### config.mk
export PLATFORM = ihp-sg13g2
export DESIGN_NAME = switch_allocator_sep
export DESIGN_NICKNAME = d
export VERILOG_FILES = /design/src/rtl/switch_allocator_sep.sv
export SDC_FILE = /design/constraint.sdc
export NUM_CORES = 1
export LEC_CHECK = 0
export BUFFER_PORTS_ARGS = -buffer_cell sg13g2_buf_1
export CORE_MARGIN = 22
export CORE_UTILIZATION = 30
export CTS_CLUSTER_DIAMETER = 80
export DETAILED_ROUTE_END_ITERATION = 16
export PLACE_DENSITY = 0.51
export SYNTH_ARGS = -nofsm -noshare
export SYNTH_HDL_FRONTEND = slang
export SYNTH_SLANG_ARGS = --single-unit
### constraint.sdc
create_clock -name clk -period 2.7 [get_ports clk]
set_clock_uncertainty 0.05 [all_clocks]
set_input_delay 0.675 -clock clk [delete_from_list [all_inputs] [get_ports clk]]
set_output_delay 0.675 -clock clk [all_outputs]
set_load 0.005 [all_outputs]
### src/rtl/switch_allocator_sep.sv
// -----------------------------------------------------------------------------
// switch_allocator_sep
//
// Separable input-first switch allocator for the virtual-channel router.
//   Stage 1: per input port, a round-robin pick among VCs whose requested
//            output is ready this cycle.
//   Stage 2: per output port, a round-robin pick among the inputs whose
//            stage-1 winner targets that output.
// Grants are registered: a request presented in cycle t shows up as a grant
// in cycle t+1, for one cycle only. Pointers advance iSLIP-style, and only
// on a grant that made it through both stages.
//
// Ports
//   clk          clock, all state on the rising edge
//   reset        asynchronous, active-high reset
//   vc_out_req   [input][vc] one-hot requested output port (0 = idle)
//   out_ready    per output port: can accept a flit this cycle
//   grant_valid  per input port: a flit was granted
//   grant_vc     per input port: one-hot granted VC (0 when not granted)
//   xbar_sel     [output][input] one-hot winning input (0 when idle)
// -----------------------------------------------------------------------------
module switch_allocator_sep #(
    parameter int NUM_PORTS = 4,
    parameter int NUM_VCS   = 2
) (
    input  logic                                           clk,
    input  logic                                           reset,
    input  logic [NUM_PORTS-1:0][NUM_VCS-1:0][NUM_PORTS-1:0] vc_out_req,
    input  logic [NUM_PORTS-1:0]                           out_ready,
    output logic [NUM_PORTS-1:0]                           grant_valid,
    output logic [NUM_PORTS-1:0][NUM_VCS-1:0]              grant_vc,
    output logic [NUM_PORTS-1:0][NUM_PORTS-1:0]            xbar_sel
);

    localparam int VW = (NUM_VCS   > 1) ? $clog2(NUM_VCS)   : 1;
    localparam int PW = (NUM_PORTS > 1) ? $clog2(NUM_PORTS) : 1;

    // Position `off` steps after `base` in a ring of size n, without relying
    // on natural counter overflow (n need not be a power of two).
    function automatic int wrap_add(input int base, input int off, input int n);
        int s;
        s = base + off;
        if (s >= n) s = s - n;
        return s;
    endfunction

    // -------------------------------------------------------------------------
    // State
    // -------------------------------------------------------------------------
    logic [NUM_PORTS-1:0][VW-1:0]            ptr1_q, ptr1_d;   // per-input VC pointer
    logic [NUM_PORTS-1:0][PW-1:0]            ptr2_q, ptr2_d;   // per-output input pointer
    logic [NUM_PORTS-1:0]                    grant_valid_q, grant_valid_d;
    logic [NUM_PORTS-1:0][NUM_VCS-1:0]       grant_vc_q, grant_vc_d;
    logic [NUM_PORTS-1:0][NUM_PORTS-1:0]     xbar_sel_q, xbar_sel_d;

    // -------------------------------------------------------------------------
    // Request qualification
    // A multi-hot request is reduced to its lowest set bit; the downward scan
    // leaves the lowest bit as the last (surviving) assignment.
    // -------------------------------------------------------------------------
    logic [NUM_PORTS-1:0][NUM_VCS-1:0][NUM_PORTS-1:0] req_tgt;
    logic [NUM_PORTS-1:0][NUM_VCS-1:0]                req_elig;

    always_comb begin
        req_tgt  = '0;
        req_elig = '0;
        for (int i = 0; i < NUM_PORTS; i++) begin
            for (int v = 0; v < NUM_VCS; v++) begin
                for (int b = NUM_PORTS - 1; b >= 0; b--) begin
                    if (vc_out_req[i][v][b]) begin
                        req_tgt[i][v]    = '0;
                        req_tgt[i][v][b] = 1'b1;
                    end
                end
                req_elig[i][v] = |(req_tgt[i][v] & out_ready);
            end
        end
    end

    // -------------------------------------------------------------------------
    // Stage 1: per input, first eligible VC starting at ptr1
    // -------------------------------------------------------------------------
    logic [NUM_PORTS-1:0]                s1_valid;
    logic [NUM_PORTS-1:0][VW-1:0]        s1_vc;
    logic [NUM_PORTS-1:0][NUM_PORTS-1:0] s1_tgt;

    always_comb begin
        s1_valid = '0;
        s1_vc    = '0;
        s1_tgt   = '0;
        for (int i = 0; i < NUM_PORTS; i++) begin
            for (int k = 0; k < NUM_VCS; k++) begin
                if (!s1_valid[i] &&
                    req_elig[i][wrap_add(int'(ptr1_q[i]), k, NUM_VCS)]) begin
                    s1_valid[i] = 1'b1;
                    s1_vc[i]    = VW'(wrap_add(int'(ptr1_q[i]), k, NUM_VCS));
                    s1_tgt[i]   = req_tgt[i][wrap_add(int'(ptr1_q[i]), k, NUM_VCS)];
                end
            end
        end
    end

    // -------------------------------------------------------------------------
    // Stage 2: per output, first stage-1 winner targeting it, from ptr2
    // -------------------------------------------------------------------------
    logic [NUM_PORTS-1:0][NUM_PORTS-1:0] s2_sel;     // [output][input]
    logic [NUM_PORTS-1:0]                s2_found;

    always_comb begin
        s2_sel   = '0;
        s2_found = '0;
        for (int o = 0; o < NUM_PORTS; o++) begin
            for (int k = 0; k < NUM_PORTS; k++) begin
                if (!s2_found[o] &&
                    s1_valid[wrap_add(int'(ptr2_q[o]), k, NUM_PORTS)] &&
                    s1_tgt[wrap_add(int'(ptr2_q[o]), k, NUM_PORTS)][o]) begin
                    s2_found[o] = 1'b1;
                    s2_sel[o][wrap_add(int'(ptr2_q[o]), k, NUM_PORTS)] = 1'b1;
                end
            end
        end
    end

    // -------------------------------------------------------------------------
    // Next state: grants and pointer updates
    // A stage-1 winner that loses stage 2 keeps its ptr1, so it is retried
    // first next cycle; this is what bounds the wait of every requester.
    // -------------------------------------------------------------------------
    always_comb begin
        grant_valid_d = '0;
        grant_vc_d    = '0;
        xbar_sel_d    = s2_sel;
        ptr1_d        = ptr1_q;
        ptr2_d        = ptr2_q;
        for (int o = 0; o < NUM_PORTS; o++) begin
            for (int i = 0; i < NUM_PORTS; i++) begin
                if (s2_sel[o][i]) begin
                    grant_valid_d[i]          = 1'b1;
                    grant_vc_d[i][s1_vc[i]]   = 1'b1;
                    ptr1_d[i] = (int'(s1_vc[i]) == NUM_VCS - 1) ? '0 : s1_vc[i] + VW'(1);
                    ptr2_d[o] = (i == NUM_PORTS - 1) ? '0 : PW'(i + 1);
                end
            end
        end
    end

    always_ff @(posedge clk or posedge reset) begin
        if (reset) begin
            ptr1_q        <= '0;
            ptr2_q        <= '0;
            grant_valid_q <= '0;
            grant_vc_q    <= '0;
            xbar_sel_q    <= '0;
        end else begin
            ptr1_q        <= ptr1_d;
            ptr2_q        <= ptr2_d;
            grant_valid_q <= grant_valid_d;
            grant_vc_q    <= grant_vc_d;
            xbar_sel_q    <= xbar_sel_d;
        end
    end

    assign grant_valid = grant_valid_q;
    assign grant_vc    = grant_vc_q;
    assign xbar_sel    = xbar_sel_q;

endmodule
-- Word level (Yosys, flattened, before mapping)
Cells that the tools add are included.
- flip-flop bits (word level): 40
- input port bits: 38
- word-level logic and storage cells: 657
- add/sub/neg operators: 44
- magnitude comparators: 96
- multiplexer cells: 384
- bitwise gates (word level): 32
- reduce and logical (&&, ||, !) cells: 84
- operators by type and width (operator ; number):
    2-to-1 mux 32 bit ; 48
    less-than comparator 32 x 4 -> 1 bit, second input constant ; 32
    >= comparator 32 x 1 -> 1 bit, second input constant ; 16
    less-than comparator 32 x 3 -> 1 bit, second input constant ; 16
    2-to-1 mux 4 bit ; 88
    2-to-1 mux 1 bit ; 148
    binary-select mux 4 bit (select 2 bit) ; 16
    2-to-1 mux 2 bit ; 40
    logical AND 1 bit ; 52
    bitwise OR 4 bit ; 12
    subtractor 3 x 3 -> 4 bit, second input constant ; 12
    >= comparator 3 bit, second input constant ; 12
    bitwise AND 4 bit ; 8
    binary-select mux 1 bit (select 2 bit) ; 16
    demux 1 bit (select 2 bit) ; 16
    nonzero test 4 bit ; 8
    OR reduction 4 bit ; 8
    adder 2 x 2 -> 3 bit, second input constant ; 8
    2-to-1 mux 3 bit ; 8
    bitwise OR 2 bit ; 12
    logical NOT 1 bit ; 16
    subtractor 2 x 3 -> 4 bit, second input constant ; 4
    adder 2 x 1 -> 3 bit, second input constant ; 4
    >= comparator 2 x 3 -> 1 bit, second input constant ; 4
    9 further kinds ; 36

-- Longest topological paths before layout
Gate-level depths: netlist (run 1).
- depth after elaboration: 47
- gate-level depth with buffers: 13

-- Worst setup path after synthesis (run 1)
Ideal clock, no wire load.
- path type: input-to-reg
- from: in out_ready[1]
- to: reg ptr1_q[3] (netlist name)
- library setup time: 0.118 ns
- arrival: 2.044 ns
- data required time: 2.532 ns
- slack: 0.488 ns
- cell stages on the path: 12
- cells stage by stage: buf_4 > nor2_1 > a21o_1 > nor4_2 > a22oi_1 > buf_2 > nor3_2 > or4_1 > nand3_1 > or4_1 > buf_2 > mux2_1
- RTL lines (what ; RTL line ; source):
    from (decl) ; 29 ; input logic [NUM_PORTS-1:0] out_ready,
    to (signal assigned) ; 155 ; ptr1_q <= ptr1_d;
    to (decl) ; 50 ; logic [NUM_PORTS-1:0][VW-1:0] ptr1_q, ptr1_d;

==> impl_metrics.tcl, run 1 <==
set metrics [dict create \
    status "finished clean" \
    port_buffers 65 \
    fin_crit_sh_pct 91.8 \
    fp.coreArea_um2 17900 \
    setup_viol 0 \
    synth.avg_cell_area_um2 13.8 \
    cts_resized 0 \
    vias 3214 \
    drtPass1Iterations 4 \
    dieArea_um2 32200 \
    r2r-start "ptr1_q[0]" \
    synth-warning-count 1 \
    die_w_um 180 \
    grt_overflow 0 \
    setup_ws_ns 0.221 \
    multi_input_area_um2 3100 \
    final_util_pct 34.4 \
    cts_tree "done" \
    hold_depth 1 \
    antenna_cells 0 \
    syn_area_um2 5510 \
    crit_start "out_ready[1]" \
    synth_cells 399 \
    placedCellCount 479 \
    final_area_um2 6150 \
    hold_viol_final 0 \
    fmax_mhz 403 \
    whs_endpoint "ptr1_q[2]" \
    vias_per_cell 6.56 \
    endpoint_kind "flip-flop" \
    critPathRequiredTime_ns 2.76 \
    use_metal4_pct 0 \
    synth_ff_type "dfrbpq_1" \
    final-seq-area_um2 1960 \
    r2r_end "ptr1_q[2]" \
    rsz0062_at_grt "no" \
    cts_max_level 3 \
    initial_utilization_pct 30.8 \
    drt_iter0_markers 234 \
    clk-insertion-delay-late_ns 0.22 \
    tightestPinTransition_ns 0.404 \
    track_usage_pct 5.95 \
    cp-start-kind "input port" \
    top_usage_layer "Metal2" \
    ys_seq_area_share_pct 35.6 \
    min_period_ns 2.48 \
    worstRegToRegCells 9 \
    drtAntennaViolNets 0 \
    use_metal2_pct 15.5 \
    drive_above_1_share_pct 5.10 \
    wl_per_cell_um 28.6 \
    hold_buffers 0 \
    post-place-ws_ns -0.0302 \
    hold_class "flip-flop to flip-flop" \
    worstPathArrival_ns 2.54 \
    path_max_fanout 6 \
    syn2layout_area_growth_pct 11.7 \
    fin_nets 530 \
    power_density_nw_per_um2 362 \
    post-cts-setup-buffer-count 0 \
    ys_types 33 \
    drv_fanout 0 \
    rows 35 \
    ios 66 \
    grt_pass1_vias 3181 \
    leakage_uw 0.747 \
    cts_root_buf "buf_4" \
    path_class "input port to flip-flop" \
    setup-tns-final_ns 0 \
    grt_pass1_wl_mm 21.3 \
    ys_seq_elements 40 \
    min_from "ptr1_q[2]" \
    cts_made_buffers 9 \
    peakVddDrop_mv 3.49 \
    cts_sinks 40 \
    synth_fp_nets 437 \
    r2r_setup_slack_ns 0.77 \
    use_metal3_pct 9.07 \
    dp_hpwl_mm 12.1 \
    antenna_found_initial 0 \
    grt_start_max_net_pins 9 \
    die_h_um 180 \
    cts_buffer_depth 2 \
    drc 0 \
    num-fill-cells 1226 \
    drt_wl_total_mm 14.0 \
    clk_pin_slew_ns 0.04 \
    maxSlewHeadroom_pct 83.9 \
    fin_cells 490 \
    place_congestion 0.519 \
    placed_area_um2 6010 \
    nWellTaps 0 \
    slew_viol_final 0 \
    drv_cap 0 \
]
==> stage by stage <==
step | power (uW) | hold WS, ns
final | 2230 | 0.313
after global routing | 2390 | 0.328
after CTS | 2250 | 0.308
after detailed placement | 2000 | 0.294
after global placement | 1990 | 0.299
after floorplan | 1730 | 0.259
==> critical path, stage by stage <==
cell      delay, ns
buf_1          0.11
buf_1          0.17
nor2_1         0.08
a221oi_1       0.22
a221oi_1       0.22
a22oi_1        0.26
nand2_1        0.13
a221oi_1       0.27
or4_1          0.23
mux2_1         0.18
==> layout by cell type (no fill, tap or decap), types with 10 or more instances in the layout <==
cell type  count
nor3_1        15
a22oi_1       17
nand2_1       20
and2_1        19
inv_1         32
a221oi_1      22
nand3b_1      13
a21oi_1       29
buf_4         10
buf_1        105
a21o_1        11
o21ai_1       19
dfrbpq_1      40
nor2b_1       22
nor2_1        30
nand3_1       22
==> final cells by class <==
type	count	area share (%)
inverter	33	2.95
clock buffer	9	2.12
multi-input combinational	301	50.3
sequential	40	31.8
timing repair buffer	107	12.8
==> cells in the mapped netlist (8+ instances only) <==
cell type | n | area share, %
nand3_1 | 22 | 3.6
dfrbpq_1 | 40 | 36
a221oi_1 | 22 | 5.8
nor3_1 | 15 | 2.5
a22oi_1 | 17 | 3.3
nand4_1 | 8 | 1.6
o21ai_1 | 19 | 3.1
nor2_1 | 30 | 4.0
and2_1 | 19 | 3.1
nand2b_1 | 8 | 1.3
nand3b_1 | 13 | 3.0
nand2_1 | 20 | 2.6
buf_2 | 8 | 1.3
a21oi_1 | 29 | 4.8
or2_1 | 8 | 1.3
nor2b_1 | 22 | 3.6
inv_1 | 32 | 3.2
buf_1 | 9 | 1.2
a21o_1 | 11 | 2.5
==> power by group <==
part           total [uW]  internal, uW  switching [uW]
clock                 245           122             122
combinational         782           333             449
sequential           1200          1110            94.7
==> routing by layer <==
metal   vias to the layer above  routed length [um]
Metal5                        -                   0
Metal2                     1472                7410
Metal3                       95                6040
Metal1                     1647                   -
Metal4                        0                 545
==> logic make-up after synthesis <==
kind of cell / Yosys count / synth area share, %
compound gates: 100 / 20.1
buf+inv: 58 / 8.23
flops: 40 / 35.6
mux: 5 / 1.65
simple gates: 196 / 34.4
==> worst max-delay path by stage <==
| stage | endpoint | slack (ns) | cells after the start |
|---|---|---|---|
| after floorplan | ptr1_q[3] | 0.49 | 12 |
| after global placement | ptr1_q[3] | -0.07 | 11 |
| after detailed placement | ptr1_q[3] | -0.03 | 11 |
| after CTS | ptr1_q[2] | 0.20 | 10 |
| after global routing | ptr1_q[3] | 0.05 | 11 |
| final | ptr1_q[3] | 0.22 | 10 |
==> flip-flops by register name, indices dropped and copies added, names as in the netlist <==
name,count
grant_valid,4
ptr1_q,4
grant_vc,8
xbar_sel,16
ptr2_q,8
Power figures use the tool's default switching activity.
==> inputs of run 2 (changes only) <==
PLACE_DENSITY = 0.53   (was 0.51)
clock period = 2.1 ns   (was 2.7 ns; I/O delays follow)
==> run 2 against run 1 <==
First-iteration DRC count is 42% higher. Cell count is 37% higher. Die area unchanged. Sequential share of layout area decreased by 7.1 points. Worst setup slack worse by 0.20 ns. Non-clock buffer count is 182 higher. Routed wire length is 13% higher. Sequential power rose by 29%. Combinational power is 69% higher. Register-to-register slack got worse by 0.48 ns. Critical path type unchanged. Clock power increased by 29%. Final area grew 28%. Largest power group unchanged.
==> impl_metrics.tcl, run 2 (synthesis results as in run 1) <==
set metrics [dict create \
    fmax_mhz 482 \
    grt_pass1_vias 3793 \
    fin_nets 712 \
    grt_start_max_net_pins 9 \
    hold_depth 1 \
    seq_power_share_pct 48.6 \
    cts_max_level 3 \
    post-place-ws_ns -0.301 \
    cts_made_buffers 9 \
    crit_buf_inv 4 \
    die_w_um 180 \
    track_usage_pct 6.51 \
    switching_share_pct 30.3 \
    drt_wl_total_mm 15.8 \
    die_h_um 180 \
    num-fill-cells 1145 \
    grt_overflow 0 \
    drc 0 \
    crit_path_frequent_cell "a22oi_1" \
    hold_class "flip-flop to flip-flop" \
    syn2layout_area_growth_pct 43.5 \
    hold_viol_final 0 \
    maxSlewHeadroom_pct 89.7 \
    hold_buffers 0 \
    dieArea_um2 32200 \
    slew_viol_final 0 \
    port_buffers 65 \
    crit_slowest_cell "nor4_2" \
    drt_iter0_markers 332 \
    antenna_cells 0 \
    worstPathCellList "buf_4 -> nand3b_1 -> buf_1 -> a21o_1 -> a22oi_1 -> a22oi_1 -> buf_2 -> buf_8 -> nor2b_1 -> or3_1 -> a21oi_2 -> nor4_2 -> mux2_1" \
    path_max_fanout 7 \
    crit_start "vc_out_req[1]" \
    worstRegToRegCells 10 \
    comb_power_share_pct 41.5 \
    dp_hpwl_mm 13.0 \
    r2r_setup_slack_ns 0.29 \
    placedCellCount 616 \
    ios 66 \
    drtPass1Iterations 4 \
    critical_path.max_stage_delay_ns 0.22 \
    r2r-start "ptr1_q[0]" \
    antenna_found_initial 0 \
    whs_ns 0.311 \
    grt_pass1_wl_mm 23.8 \
    cp_top_family "simple AND/OR/NAND/NOR gates" \
    setup_ws_ns 0.0248 \
    final_util_pct 44.2 \
    wl_per_cell_um 23.6 \
    cts_tree "done" \
    power_density_nw_per_um2 403 \
    fp.coreArea_um2 17900 \
    worst-path-stages 13 \
    setup_viol 0 \
    vias_per_cell 5.82 \
    cts_sinks 40 \
    drive_above_1_share_pct 14.1 \
    min_period_ns 2.08 \
    clk-insertion-delay-late_ns 0.22 \
    drv_cap 0 \
    p_switching_uw 967 \
    drv_fanout 0 \
    vias 3909 \
    clk_pin_slew_ns 0.04 \
    cp-start-kind "input port" \
    peakVddDrop_mv 4.66 \
    critPathRequiredTime_ns 2.16 \
    status "finished clean" \
    tightestPinTransition_ns 0.257 \
    largest_reg_flops 16 \
    cts_root_buf "buf_4" \
    initial_utilization_pct 30.8 \
    endpoint_kind "flip-flop" \
    final_cell_mix "buf_1, dfrbpq_1, buf_2" \
    worstPathArrival_ns 2.13 \
    rows 35 \
    path_class "input port to flip-flop" \
    min_from "ptr1_q[0]" \
    setup-tns-final_ns 0 \
    drtAntennaViolNets 0 \
    mostFrequentLayoutCell "buf_1" \
    leakage_uw 0.660 \
    nWellTaps 0 \
    place_congestion 0.522 \
    fin_crit_sh_pct 98.8 \
    p_int_uw 2220 \
    fin_cells 672 \
    cts_buffer_depth 2 \
    clkPwrFrac_pct 9.9 \
]
run 2: path summary, 6_finish.rpt:
| path | to |
|---|---|
| max | ptr1_q[2] |
| min | ptr1_q[0] |
| max reg2reg | ptr1_q[0] |
| min reg2reg | ptr1_q[0] |
| max in group asynchronous | ptr2_q[4] |
| min in group asynchronous | xbar_sel[3] |
run 2: layer usage:
layer	vias to the layer above	share of wire [%]	GRT usage (%)	wire length (um)
Metal1	2013	-	-	-
Metal2	1761	54	17.3	8600
Metal3	133	41	9.64	6520
Metal4	2	4.5	0	714
Metal5	-	0	0	0
run 2: through the flow:
stage | power [uW] | cell area [um^2]
6_report | 3190 | 7910
5_1_grt | 3400 | 7910
4_1_cts | 3090 | 7340
3_5_place_dp | 2740 | 7110
3_3_place_gp | 2720 | 7110
2_1_floorplan | 2220 | 5510
run 2: what timing repair did:
item,4_1_cts,5_1_grt
endpoints found under the setup margin,8,26
setup buffers,13,36
gates resized for setup,1,59
pin swaps,16,53
run 2: area by class of cell:
class	instances	area, um^2	area share (%)
Clock buffer	9	131	1.65
Inverter	33	185	2.34
Multi-Input combinational cell	301	3180	40.2
Sequential cell	40	1960	24.8
Timing Repair Buffer	289	2460	31.1
run 2: power groups by stage:
stage	Clock (uW)	Sequential, uW	Combinational [uW]
2_1_floorplan	0	1500	716
3_3_place_gp	0	1560	1160
3_5_place_dp	0	1560	1190
4_1_cts	334	1550	1200
5_1_grt	359	1570	1470
6_report	316	1550	1320
==> inputs of run 3 (changes only) <==
ABC_AREA = 1   (was default)
PLACE_DENSITY = 0.51   (was 0.53)
==> run 3 against run 2 <==
The flow now finishes with violations (negative setup slack). Global-route usage is 0.15 points higher. Hold slack improved by 0.055 ns. Critical path type unchanged. Cell count up 46%. Sequential cell count is the same. Die area rose by 23%. Via count up 33%. Sequential power is 11% higher. Routed wire length grew 26%. Power grew 97%.
==> impl_metrics.tcl, run 3 <==
set metrics [dict create \
    ys_types 27 \
    die_h_um 199 \
    p_int_uw 3640 \
    drt_iter0_markers 246 \
    worstPathArrival_ns 2.24 \
    drive_above_1_share_pct 24.9 \
    yosys-top-cells-area "dfrbpq_1, nand3_1, nand2_1" \
    critPathRequiredTime_ns 2.10 \
    syn2layout_area_growth_pct 45.4 \
    endpoint_kind "flip-flop" \
    track_usage_pct 6.66 \
    hold_buffers 0 \
    setup_ws_ns -0.136 \
    wl_per_cell_um 20.3 \
    largest_reg_flops 16 \
    fin_crit_sh_pct 106 \
    wl_metal2_mm 9.81 \
    wl_metal4_um 637 \
    clkPwrFrac_pct 7.8 \
    synth_ff_type "dfrbpq_1" \
    failed_checks "negative setup slack" \
    vias_per_cell 5.31 \
    yosys.cell_count.top_type "nand2_1" \
    synthTopCellsByCount "nand2_1, nand3_1, inv_1, nor2_1, nand2_2" \
    cts_made_buffers 9 \
    synth_xor_area_share_pct 0 \
    place_congestion 0.552 \
    hold_viol_final 0 \
    whs_endpoint "ptr1_q[2]" \
    ys_seq_elements 40 \
    cts_tree "done" \
    synth-simple-area-share_pct 54.8 \
    cts_buffer_depth 2 \
    status "finished, violations left" \
    dp_hpwl_mm 16.4 \
    synth.avg_cell_area_um2 11.1 \
    grt_pass1_wl_mm 31.0 \
    r2r_end "ptr1_q[0]" \
    grt_overflow 0 \
    port_buffers 65 \
    dr_wl_metal3_mm 9.48 \
    synth-warning-count 1 \
    power_density_nw_per_um2 601 \
    cp-start-kind "input port" \
    synth_cells 649 \
    grt_pass1_vias 5304 \
    synth_mux_area_share_pct 0 \
    fp.coreArea_um2 23400 \
    r2r-start "ptr1_q[0]" \
    fin_nets 1023 \
    cts_sinks 40 \
    die_w_um 199 \
    cts_root_buf "buf_8" \
    synth_comb_area_leader "simple AND/OR/NAND/NOR gates" \
    drv_cap 0 \
    dieArea_um2 39600 \
    grt_start_max_net_pins 9 \
    synth_top_area_share_pct 27.2 \
    vias 5218 \
    drt_wl_total_mm 19.9 \
    nWellTaps 0 \
    antenna_found_initial 0 \
    path_class "input port to flip-flop" \
    rows 40 \
    fin_cells 983 \
    leakage_uw 0.849 \
    ys_seq_area_share_pct 27.2 \
    whs_ns 0.366 \
    min_period_ns 2.24 \
    cts_max_level 3 \
    path_max_fanout 5 \
    clk_pin_slew_ns 0.03 \
    drtAntennaViolNets 0 \
    fmax_mhz 447 \
    p_switching_uw 2650 \
    maxSlewHeadroom_pct 90.1 \
    antenna_cells 0 \
    ios 66 \
    drv_fanout 0 \
    yosys.area.top_type "dfrbpq_1" \
    placedCellCount 890 \
    setup_viol 24 \
    synth-compound-area-share_pct 8.58 \
    synth_fp_nets 687 \
    hold_depth 2 \
    min_from "ptr1_q[2]" \
    comb_power_share_pct 64.8 \
    r2r_setup_slack_ns 0.03 \
    seq_power_share_pct 27.4 \
    tightestPinTransition_ns 0.248 \
    clk-insertion-delay-late_ns 0.17 \
    initial_utilization_pct 30.8 \
    drc 0 \
    top_layer_used "Metal4" \
    syn_area_um2 7200 \
    slew_viol_final 0 \
    switching_share_pct 42.1 \
    final_cell_mix "buf_1, nand3_1, nand2_1" \
    hold_class "flip-flop to flip-flop" \
    peakVddDrop_mv 19.9 \
    rsz0062_at_grt "yes" \
    mostFrequentLayoutCell "buf_1" \
    drtPass1Iterations 4 \
    worstRegToRegCells 17 \
]
-- run 3: how the worst max path moves through the flow --
stage,start,cells past startpoint,to,slack [ns]
4_1_cts,out_ready[0],20,ptr1_q[3],-0.06
3_5_place_dp,out_ready[1],22,ptr1_q[0],-0.38
2_1_floorplan,out_ready[1],19,ptr1_q[0],0.04
3_3_place_gp,out_ready[1],22,ptr1_q[0],-0.36
6_report,vc_out_req[9],21,ptr1_q[0],-0.14
5_1_grt,vc_out_req[16],20,ptr1_q[0],-0.28
-- run 3: area by class of cell --
type | instances | area (um^2)
clock buffers | 9 | 212
fillers | 1572 | 12900
inverters | 75 | 477
multi-input cells | 515 | 4820
flip-flops and latches | 40 | 1960
repair buffers | 344 | 3010
-- run 3: layer usage --
metal,vias up,GRT usage [%]
Metal1,2821,-
Metal2,2293,15.0
Metal3,104,11.7
Metal4,0,0.260
Metal5,-,0
-- run 3: what timing repair did --
action / CTS / global route
hold endpoints to repair: 0 / 0
gates cloned: 0 / 0
pin swaps: 59 / 87
setup buffers: 62 / 30
setup endpoints to repair: 29 / 40
resized for setup: 80 / 65
-- run 3: cells by family after synthesis --
logic type	count (synthesis)
buffers and inverters	94
AND/OR/NAND/NOR	450
AO/OA/AOI/OAI	65
flip-flops	40
-- run 3: worst max-delay path: stages --
cell	delay, ns
buf_2	0.07
inv_4	0.03
nor2_2	0.04
nand2_2	0.03
nand2_2	0.05
buf_1	0.08
nor3_2	0.13
nand2_2	0.10
buf_2	0.11
nand3_1	0.05
nand3_1	0.11
nand3_1	0.08
nand2_1	0.07
nor2_2	0.07
nand3_1	0.17
buf_2	0.14
nand3_1	0.05
nand2_2	0.06
nor2_2	0.10
nand3_1	0.11
nand2_2	0.05
-- run 3: power groups by stage --
stage / clock, uW / combinational, uW / sequential, uW
2_1_floorplan: 0 / 2390 / 1640
3_3_place_gp: 0 / 3500 / 1740
3_5_place_dp: 0 / 3600 / 1730
4_1_cts: 501 / 3780 / 1730
5_1_grt: 531 / 4540 / 1760
6_report: 490 / 4080 / 1720
-- run 3: through the flow --
stage                     cell area (um^2)  setup TNS (ns)  utilization, %  worst slack [ns]  power, uW
final                                10500           -1.78            44.8            -0.136       6290
after global routing                 10500           -6.37            44.8            -0.282       6830
after CTS                             9990          -0.468            42.8           -0.0631       6010
after detailed placement              8950          -10.32            38.3            -0.380       5330
after global placement                8950           -8.41            38.3            -0.362       5240
after floorplan                       7200               0               -            0.0412       4030
